$ cat src/rtl/cat_trap_game_fsm_if.sv
// Cat Trap game sequencer bus.
// master: button source (debouncer side), reads board/status.
// slave : game sequencer, drives board/status, receives button pulses.
//   BtnC/U/D/L/R  one-cycle debounced pulses
//   state         3-bit game state code
//   blocked       64-bit board bitmap, bit = row*8+col
//   cat_*/cur_*   cat and cursor coordinates
//   move_count    valid placements this game (saturating)
//   busy          high while the cat is choosing its move
interface cat_trap_game_fsm_if;
  logic        BtnC, BtnU, BtnD, BtnL, BtnR;
  logic [2:0]  state;
  logic [63:0] blocked;
  logic [2:0]  cat_row, cat_col;
  logic [2:0]  cur_row, cur_col;
  logic [7:0]  move_count;
  logic        busy;

  modport master (
    output BtnC, BtnU, BtnD, BtnL, BtnR,
    input  state, blocked, cat_row, cat_col, cur_row, cur_col, move_count, busy
  );
  modport slave (
    input  BtnC, BtnU, BtnD, BtnL, BtnR,
    output state, blocked, cat_row, cat_col, cur_row, cur_col, move_count, busy
  );
endinterface

$ cat src/rtl/cat_trap_game_fsm.sv
// Cat Trap game sequencer: owns the 8x8 board (blocked cells, cat, cursor,
// move count) and the START/PLAY/CATMOVE/GAMEOVER/GAMEWIN state machine.
// Ports:
//   clk    system clock, posedge
//   reset  synchronous active-high
//   bus    slave side of cat_trap_game_fsm_if (buttons in, board/status out)
module cat_trap_game_fsm #(
  parameter logic [63:0] INIT_BLOCKS = 64'h0,
  parameter logic [2:0]  CAT_ROW0    = 3'd3,
  parameter logic [2:0]  CAT_COL0    = 3'd3
) (
  input  logic                 clk,
  input  logic                 reset,
  cat_trap_game_fsm_if.slave   bus
);

  typedef enum logic [2:0] {
    S_START   = 3'b001,
    S_PLAY    = 3'b010,
    S_CATMOVE = 3'b011,
    S_OVER    = 3'b100,
    S_WIN     = 3'b101
  } state_t;

  state_t      r_state;
  logic [63:0] r_blocked;
  logic [2:0]  r_cat_row, r_cat_col, r_cur_row, r_cur_col;
  logic [7:0]  r_move_count;
  logic        r_busy;
  // cat move scan: neighbour index and best-so-far
  logic [1:0]  r_k;
  logic        r_found;
  logic [2:0]  r_best_row, r_best_col, r_best_d;

  logic [2:0]  w_nb_row, w_nb_col, w_nb_d;
  logic        w_nb_free, w_take, w_found;
  logic [2:0]  w_best_row, w_best_col, w_best_d;
  logic [5:0]  w_cur_idx;
  logic        w_place_ok, w_reinit;

  function automatic logic [2:0] edist(input logic [2:0] r, input logic [2:0] c);
    logic [2:0] a, b;
    a = (r < (3'd7 - r)) ? r : (3'd7 - r);
    b = (c < (3'd7 - c)) ? c : (3'd7 - c);
    return (a < b) ? a : b;
  endfunction

  // Neighbour under test this cycle; the cat is never on an edge here,
  // so the +/-1 never wraps.
  always_comb begin
    w_nb_row = r_cat_row;
    w_nb_col = r_cat_col;
    case (r_k)
      2'd0:    w_nb_row = r_cat_row - 3'd1;
      2'd1:    w_nb_row = r_cat_row + 3'd1;
      2'd2:    w_nb_col = r_cat_col - 3'd1;
      default: w_nb_col = r_cat_col + 3'd1;
    endcase
    w_nb_free  = ~r_blocked[{w_nb_row, w_nb_col}];
    w_nb_d     = edist(w_nb_row, w_nb_col);
    // strict less-than keeps the earlier neighbour on ties
    w_take     = w_nb_free && (!r_found || (w_nb_d < r_best_d));
    w_best_row = w_take ? w_nb_row : r_best_row;
    w_best_col = w_take ? w_nb_col : r_best_col;
    w_best_d   = w_take ? w_nb_d   : r_best_d;
    w_found    = r_found | w_nb_free;
  end

  assign w_cur_idx  = {r_cur_row, r_cur_col};
  assign w_place_ok = ~r_blocked[w_cur_idx] &&
                      !((r_cur_row == r_cat_row) && (r_cur_col == r_cat_col));
  // reset and restart from an end state share the same board load
  assign w_reinit   = reset ||
                      (((r_state == S_OVER) || (r_state == S_WIN)) && bus.BtnC);

  always_ff @(posedge clk) begin
    if (w_reinit) begin
      r_state      <= S_START;
      r_blocked    <= INIT_BLOCKS;
      r_cat_row    <= CAT_ROW0;
      r_cat_col    <= CAT_COL0;
      r_cur_row    <= 3'd0;
      r_cur_col    <= 3'd0;
      r_move_count <= 8'd0;
      r_busy       <= 1'b0;
      r_k          <= 2'd0;
      r_found      <= 1'b0;
      r_best_row   <= 3'd0;
      r_best_col   <= 3'd0;
      r_best_d     <= 3'd0;
    end else begin
      case (r_state)
        S_START: if (bus.BtnC) r_state <= S_PLAY;
        S_PLAY: begin
          if (bus.BtnC) begin
            if (w_place_ok) begin
              r_blocked[w_cur_idx] <= 1'b1;
              if (r_move_count != 8'hFF) r_move_count <= r_move_count + 8'd1;
              r_state <= S_CATMOVE;
              r_busy  <= 1'b1;
              r_k     <= 2'd0;
              r_found <= 1'b0;
            end
          end else if (bus.BtnU) begin
            if (r_cur_row != 3'd0) r_cur_row <= r_cur_row - 3'd1;
          end else if (bus.BtnD) begin
            if (r_cur_row != 3'd7) r_cur_row <= r_cur_row + 3'd1;
          end else if (bus.BtnL) begin
            if (r_cur_col != 3'd0) r_cur_col <= r_cur_col - 3'd1;
          end else if (bus.BtnR) begin
            if (r_cur_col != 3'd7) r_cur_col <= r_cur_col + 3'd1;
          end
        end
        S_CATMOVE: begin
          r_k        <= r_k + 2'd1;
          r_found    <= w_found;
          r_best_row <= w_best_row;
          r_best_col <= w_best_col;
          r_best_d   <= w_best_d;
          if (r_k == 2'd3) begin
            r_busy <= 1'b0;
            if (!w_found) begin
              r_state <= S_WIN;
            end else begin
              r_cat_row <= w_best_row;
              r_cat_col <= w_best_col;
              if ((w_best_row == 3'd0) || (w_best_row == 3'd7) ||
                  (w_best_col == 3'd0) || (w_best_col == 3'd7))
                r_state <= S_OVER;
              else
                r_state <= S_PLAY;
            end
          end
        end
        default: ;  // end states frozen until BtnC (handled by w_reinit)
      endcase
    end
  end

  assign bus.state      = r_state;
  assign bus.blocked    = r_blocked;
  assign bus.cat_row    = r_cat_row;
  assign bus.cat_col    = r_cat_col;
  assign bus.cur_row    = r_cur_row;
  assign bus.cur_col    = r_cur_col;
  assign bus.move_count = r_move_count;
  assign bus.busy       = r_busy;

endmodule

$ cat src/flat_wrapper.sv
// flat-port wrapper written by rule: the top's interface ports become plain ports
module cat_trap_game_fsm_flat 
#(
  parameter logic [63:0] INIT_BLOCKS = 64'h0,
  parameter logic [2:0]  CAT_ROW0    = 3'd3,
  parameter logic [2:0]  CAT_COL0    = 3'd3
)
  (clk, reset, bus_BtnC, bus_BtnU, bus_BtnD, bus_BtnL, bus_BtnR, bus_state, bus_blocked, bus_cat_row, bus_cat_col, bus_cur_row, bus_cur_col, bus_move_count, bus_busy);
  cat_trap_game_fsm_if bus_i ();
  input  logic clk;
  input  logic reset;
  input wire logic [$bits(bus_i.BtnC)-1:0] bus_BtnC;
  input wire logic [$bits(bus_i.BtnU)-1:0] bus_BtnU;
  input wire logic [$bits(bus_i.BtnD)-1:0] bus_BtnD;
  input wire logic [$bits(bus_i.BtnL)-1:0] bus_BtnL;
  input wire logic [$bits(bus_i.BtnR)-1:0] bus_BtnR;
  output wire logic [$bits(bus_i.state)-1:0] bus_state;
  output wire logic [$bits(bus_i.blocked)-1:0] bus_blocked;
  output wire logic [$bits(bus_i.cat_row)-1:0] bus_cat_row;
  output wire logic [$bits(bus_i.cat_col)-1:0] bus_cat_col;
  output wire logic [$bits(bus_i.cur_row)-1:0] bus_cur_row;
  output wire logic [$bits(bus_i.cur_col)-1:0] bus_cur_col;
  output wire logic [$bits(bus_i.move_count)-1:0] bus_move_count;
  output wire logic [$bits(bus_i.busy)-1:0] bus_busy;
  assign bus_i.BtnC = bus_BtnC;
  assign bus_i.BtnU = bus_BtnU;
  assign bus_i.BtnD = bus_BtnD;
  assign bus_i.BtnL = bus_BtnL;
  assign bus_i.BtnR = bus_BtnR;
  assign bus_state = bus_i.state;
  assign bus_blocked = bus_i.blocked;
  assign bus_cat_row = bus_i.cat_row;
  assign bus_cat_col = bus_i.cat_col;
  assign bus_cur_row = bus_i.cur_row;
  assign bus_cur_col = bus_i.cur_col;
  assign bus_move_count = bus_i.move_count;
  assign bus_busy = bus_i.busy;
  cat_trap_game_fsm #(.INIT_BLOCKS(INIT_BLOCKS), .CAT_ROW0(CAT_ROW0), .CAT_COL0(CAT_COL0)) u_core (.clk(clk), .reset(reset), .bus(bus_i));
endmodule
$ cat config.mk
export PLATFORM = asap7
export DESIGN_NAME = cat_trap_game_fsm_flat
export DESIGN_NICKNAME = d
export VERILOG_FILES = /design/src/rtl/cat_trap_game_fsm_if.sv /design/src/rtl/cat_trap_game_fsm.sv /design/src/flat_wrapper.sv
export SDC_FILE = /design/constraint.sdc
export NUM_CORES = 1
export LEC_CHECK = 0
export BUFFER_PORTS_ARGS = -buffer_cell BUFx2_ASAP7_75t_R
export CORE_MARGIN = 1.5
export CORE_UTILIZATION = 30
export CORNER = BC
export CTS_CLUSTER_DIAMETER = 8
export CTS_CLUSTER_SIZE = 14
export DETAILED_ROUTE_END_ITERATION = 8
export GPL_TIMING_DRIVEN = 0
export PLACE_DENSITY_LB_ADDON = 0.12
export RECOVER_POWER = 50
export SKIP_LAST_GASP = 1
export SYNTH_ARGS = -nofsm -noshare
export SYNTH_HDL_FRONTEND = slang
export SYNTH_SLANG_ARGS = --single-unit
$ cat constraint.sdc
# times in ps, capacitances in fF
create_clock -name clk -period 990 [get_ports clk]
set_clock_uncertainty 20 [all_clocks]
set_input_delay 99 -clock clk [delete_from_list [all_inputs] [get_ports clk]]
set_output_delay 99 -clock clk [all_outputs]
set_load 1 [all_outputs]
==> results_dict.tcl, run 1 <==
set metrics [dict create \
    status "completed" \
    initial_core_util_pct 30.4 \
    rsz0062_at_grt "false" \
    cp_data_arrival_time_ps 456 \
    grt_use_total_pct 8.68 \
    ys_seq_area_share_pct 29.6 \
    coreArea_um2 320 \
    synth_comb_area_leader "compound AO/OA/AOI/OAI gates" \
    crit_path_max_fanout 10 \
    routedWlPerCell_um 3.03 \
    synth-seq-cells 99 \
    drt_first_pass_iters 4 \
    hpwl_um 2440 \
    hold_viol_final 0 \
    syn_area_per_cell_um2 0.119 \
    drc 0 \
    synth_commonest_cells "INVx1 (101), DFFHQNx1 (99), OA21x2 (88)" \
    slew_viol_final 0 \
    die_x_um 21.0 \
    p_comb_share_pct 42.3 \
    synthDominantCellAreaShare_pct 29.6 \
    power_density_mw_per_mm2 4430 \
    ant_nets 0 \
    hold_class "flop to flop" \
    reg2reg_from "u_core.bus.cur_col[0]" \
    cts_made_buffers 9 \
    fillers 1723 \
    die_h_um 21.0 \
    cts_tree "done" \
    rows 66 \
    viasPerCell 7.48 \
    diodes 0 \
    gp_congestion 0.576 \
    ctsHoldBuffers 0 \
    vias 7910 \
    placedCellCount 1042 \
    holdCritStartpoint "u_core.bus.state[2]" \
    yosysWarnings 1 \
    worst_pin_slew_ps 80.9 \
    io_pins 95 \
    crit_type "flop to flop" \
    synth-xor-area-share_pct 4.34 \
    yosys.area_share.simple_pct 26.9 \
    power_frac_seq_pct 37.6 \
    dp_slack_ps 572 \
    postCtsSetupBuffers 0 \
    yosys.cell_count.top_type "INVx1" \
    final-seq-area_um2 28.9 \
    initialDrtViolationCount 134 \
    synth_nets 823 \
    maxCapViolations 0 \
    post-route-period-util_pct 43.6 \
    max_slew_margin_pct 74.7 \
    yosys.area_share.adder_pct 0 \
    setup_slack_ps 558 \
    min_period_ps 432 \
    multiInputGateArea_um2 59.3 \
    cp.required_ps 1014 \
    cts-root-buf "BUFx4" \
    insertion_delay_ps 54 \
    clk_path_buf_depth 2 \
    grt_pass1_wl_um 4530 \
    r2r_end "u_core.bus.blocked[10]" \
    cts.sinks 99 \
    reg2reg_depth 14 \
    cp-start-kind "flop" \
    drive_gt1_share_pct 45.0 \
    hold_end "u_core.bus.state[2]" \
    setup_viol 0 \
    routed_wl_um 3200 \
    min_path_cells 1 \
    p_leak_nw 79.0 \
    instances_no_fill 1058 \
    sw_frac_of_total_pct 37.5 \
    post_synth_num_cell_types 47 \
    ctsResizeCount 0 \
    synthFlopType "DFFHQNx1" \
    nets 928 \
    synth_compound_area_share_pct 29.6 \
    max_freq_mhz 2320 \
    vdd_ir_drop_max_mv 1.56 \
    synth_area_um2 97.5 \
    grt_overflow 0 \
    netlist_top_cells_area "DFFHQNx1 (30%), OA21x2 (9.2%), NOR2x1 (7.2%), OA211x2 (5.6%), AO21x1 (5.0%)" \
    endpoint_kind "flop" \
    port_buffers 94 \
    htreeDepth 3 \
    setup_tns_ps 0 \
    die_area_um2 442 \
    p_switching_mw 0.182 \
    grt_max_degree 19 \
    p_clk_share_pct 20.2 \
    synthToLayoutAreaGrowth_pct 12.8 \
    async_flop_share_pct 0 \
    grt_pass1_vias 6991 \
    syn-instance-count 816 \
    clk_pin_slew_ps 25 \
    synth_area_leader_cell "DFFHQNx1" \
    rrSetupSlack_ps 558 \
    cellInternalPower_mw 0.304 \
]
==> power by group through the flow <==
stage               combinational (mW)  clock, mW  sequential (mW)
global route                     0.215      0.104            0.184
detailed placement               0.206          0            0.189
floorplan                        0.180          0            0.187
CTS                              0.207      0.100            0.183
finish                           0.206     0.0981            0.183
global placement                 0.206          0            0.190
==> layout by cell type (no fill, tap or decap), types with 3 or more instances in the layout <==
master / count
AO22x1: 5
OAI22x1: 7
AND3x1: 15
OA21x2: 88
AOI21x1: 5
BUFx2: 132
AO221x1: 7
OAI21x1: 4
BUFx3: 6
AND4x1: 7
DFFHQNx1: 99
AO222x2: 4
OR5x1: 3
OR2x2: 13
AND2x2: 55
OA22x2: 6
NOR2x1: 80
OA211x2: 47
AO21x1: 56
INVx1: 101
XOR2x2: 4
AOI211x1: 8
INVx6: 3
OA222x2: 4
AOI22x1: 4
OR3x2: 3
BUFx4: 9
NAND3x1: 8
XNOR2x1: 4
BUFx6f: 7
OR4x1: 9
OR3x1: 29
XNOR2x2: 18
NAND2x1: 53
AOI221x1: 3
==> per-layer routing <==
| layer | GRT usage, % | routed length (um) | up-vias |
|---|---|---|---|
| M2 | 20.3 | 1400 | 4474 |
| M5 | 1.64 | 59 | 0 |
| M4 | 2.31 | 191 | 73 |
| M3 | 17.7 | 1560 | 377 |
| M7 | 0 | 0 | - |
| M6 | 0 | 0 | 0 |
| M1 | - | - | 2986 |
==> worst max-delay path by stage <==
stage / endpoint / slack, ps / startpoint / cells after the start
2_1_floorplan: u_core.bus.state[1] / 624 / u_core.r_k[0] / 15
3_3_place_gp: u_core.bus.blocked[18] / 570 / u_core.bus.cur_col[0] / 14
3_5_place_dp: u_core.bus.blocked[19] / 572 / u_core.bus.cur_col[2] / 14
4_1_cts: u_core.bus.blocked[10] / 570 / u_core.bus.cur_col[0] / 14
5_1_grt: u_core.bus.blocked[10] / 546 / u_core.bus.cur_col[0] / 14
6_report: u_core.bus.blocked[10] / 558 / u_core.bus.cur_col[0] / 14
==> flip-flops by register name, summed over array words and instances (netlist names), 3 cells and up <==
name and cells:
u_core.bus.blocked 64, u_core.bus.move_count 8, u_core.bus.cat_col 3, u_core.bus.cat_row 3
u_core.bus.cur_col 3, u_core.bus.cur_row 3, u_core.bus.state 3, u_core.r_best_col 3
u_core.r_best_row 3
==> through the flow <==
| step | hold WS (ps) | cell area, um^2 | power [mW] | utilization [%] |
|---|---|---|---|---|
| floorplan | 18.1 | 97.5 | 0.367 | - |
| global placement | 19.9 | 108 | 0.396 | 33.8 |
| detailed placement | 19.6 | 108 | 0.395 | 33.8 |
| CTS | 20.4 | 110 | 0.490 | 34.4 |
| global route | 22.9 | 110 | 0.503 | 34.3 |
| finish | 20.8 | 110 | 0.487 | 34.3 |
==> worst max-delay path, cell delays in order (launching register included) <==
cell	delay, ps
DFFHQNx1	51
BUFx2	33
BUFx2	34
OA211x2	27
OR5x1	32
AO21x1	19
OA211x2	29
OAI21x1	10
AND4x1	27
AND3x1	19
BUFx3	19
BUFx4f	23
NAND3x1	29
OA21x2	29
NOR2x1	7
==> cells by family after synthesis <==
family | after synthesis
xor gates and xnor gates | 26
and+or+nand+nor | 283
AOI/OAI and AO/OA | 253
buffers and inverters | 155
DFF | 99
==> layout make-up <==
class | count | share of cell area [%]
flip-flops and latches | 99 | 26.2
repair buffers | 94 | 6.23
clock buffers | 10 | 1.05
well taps | 132 | 3.50
inverters | 102 | 4.10
clock inverters | 6 | 0.822
plain buffers | 53 | 4.14
multi-input cells | 562 | 53.9
Note: power is estimated with default switching activity, not from simulation.
==> inputs of run 2 (changes only) <==
==> constraint.sdc (replaced) <==
# times in ps, capacitances in fF
create_clock -name clk -period 380 [get_ports clk]
set_clock_uncertainty 20 [all_clocks]
set_input_delay 38 -clock clk [delete_from_list [all_inputs] [get_ports clk]]
set_output_delay 38 -clock clk [all_outputs]
set_load 1 [all_outputs]
==> results_dict.tcl, run 2 (synthesized netlist as in run 1, its figures left out) <==
set metrics [dict create \
    layout_common_cells "BUFx2 (123), INVx1 (100), DFFHQNx1 (97)" \
    min_period_ps 381 \
    endpoint_kind "flop" \
    crit_top_cell "BUFx6f" \
    cp.required_ps 402 \
    worst_pin_slew_ps 72.1 \
    diodes 0 \
    clk_path_buf_depth 2 \
    ant_nets 0 \
    cp-start-kind "flop" \
    cts.sinks 99 \
    power_density_mw_per_mm2 11400 \
    final_common_cell "BUFx2" \
    post-route-period-util_pct 100 \
    die_x_um 21.0 \
    clk_pin_slew_ps 25 \
    die_area_um2 442 \
    maxCapViolations 0 \
    slew_viol_final 0 \
    coreArea_um2 320 \
    vias 8083 \
    cp_num_buf_inv 2 \
    max_slew_margin_pct 77.5 \
    drc 0 \
    largest_reg_flops 64 \
    max_freq_mhz 2620 \
    instances_no_fill 1090 \
    p_leak_nw 87.5 \
    holdWs_ps 10.1 \
    nets 960 \
    gp_congestion 0.576 \
    grt_overflow 0 \
    status "finished with violations" \
    hpwl_um 2440 \
    fillers 1725 \
    rsz0062_at_grt "true" \
    die_h_um 21.0 \
    port_buffers 94 \
    dp_slack_ps -37.7 \
    synthToLayoutAreaGrowth_pct 18.2 \
    htreeDepth 3 \
    crit_path_max_fanout 5 \
    initialDrtViolationCount 154 \
    hold_viol_final 0 \
    insertion_delay_ps 54 \
    cp_data_arrival_time_ps 403 \
    setup_viol 3 \
    io_pins 95 \
    routed_wl_um 3260 \
    grt_pass1_wl_um 4560 \
    cp_cell_sequence "BUFx6f, OR3x1, AO21x2, XNOR2x1, OA221x2, OA21x2, OR4x1, AND5x2, BUFx6f, OR3x4, AND4x1, OA211x2, OAI22x1" \
    drt_first_pass_iters 4 \
    cpPeakStageDelay_ps 50 \
    vdd_ir_drop_max_mv 4.73 \
    initial_core_util_pct 30.4 \
    grt_max_degree 19 \
    crit_type "flop to flop" \
    routedWlPerCell_um 2.99 \
    cts_made_buffers 9 \
    grt_pass1_vias 7057 \
    grt_use_total_pct 8.73 \
    final_cell_area_um2 115 \
    rows 66 \
    cts-root-buf "BUFx4" \
    drive_gt1_share_pct 48.4 \
    cp_top_family "simple AND/OR/NAND/NOR gates" \
    dpl-instance-area_um2 108 \
    placedCellCount 1042 \
    cp_slowest_cell "DFFHQNx1" \
    setup_slack_ps -1.21 \
    hold_class "input port to flop" \
    cts_tree "done" \
    violations "setup timing" \
    viasPerCell 7.42 \
]
==> run 2: path summary, 6_finish.rpt <==
path,start,end,slack [ps],cells after the start
worst max register to register,u_core.r_k[0],u_core.bus.state[2],-1,13
worst max-delay path,u_core.r_k[0],u_core.bus.state[2],-1,13
worst min-delay path,bus_BtnL,u_core.bus.cur_col[1],10,4
worst min register to register,u_core.bus.state[2],u_core.bus.state[2],21,1
==> run 2: metal layers <==
metal	global-route usage, %	wire (um)	up-vias
M1	-	-	3047
M2	20.3	1420	4615
M3	18.0	1600	354
M4	2.35	186	67
M5	1.55	53	0
M6	0	0	0
M7	0	0	-
==> run 2: worst reg2reg max path, stage delays in order, from the launching register on <==
cell      delay (ps)
DFFHQNx1          50
BUFx6f            22
OR3x1             21
AO21x2            21
XNOR2x1           25
OA221x2           33
OA21x2            19
OR4x1             28
AND5x2            29
BUFx6f            18
OR3x4             33
AND4x1            15
OA211x2           24
OAI22x1           11
==> run 2: stage by stage <==
step	power, mW	utilization, %	TNS, ps
after floorplan	0.956	-	0
after global placement	1.03	33.8	-1993
after detailed placement	1.03	33.8	-1856
after CTS	1.28	35.1	-3.09
after global routing	1.35	36.0	-69.6
final	1.31	36.0	-2.46
==> run 2: area by class of cell <==
cell class	count	area, um^2	area share [%]
Multi-Input combinational cell	562	60.3	52.3
Sequential cell	99	28.9	25.1
Timing Repair Buffer	127	9.93	8.62
Buffer	52	5.69	4.93
Inverter	102	4.55	3.95
Tap cell	132	3.85	3.34
Clock buffer	10	1.15	0.999
Clock inverter	6	0.904	0.784
==> run 2: where the power goes <==
part / internal [mW] / switching (mW)
Sequential: 0.442 / 0.0342
Combinational: 0.291 / 0.288
Clock: 0.0905 / 0.166
Total: 0.824 / 0.489
==> run 2: timing repair <==
| action | 4_1_cts | 5_1_grt |
|---|---|---|
| pin swaps | 9 | 21 |
| setup buffers | 11 | 19 |
| hold buffers | 0 | 0 |
| gates cloned | 0 | 4 |
| gates resized for setup | 25 | 24 |
| setup endpoints to repair | 87 | 59 |
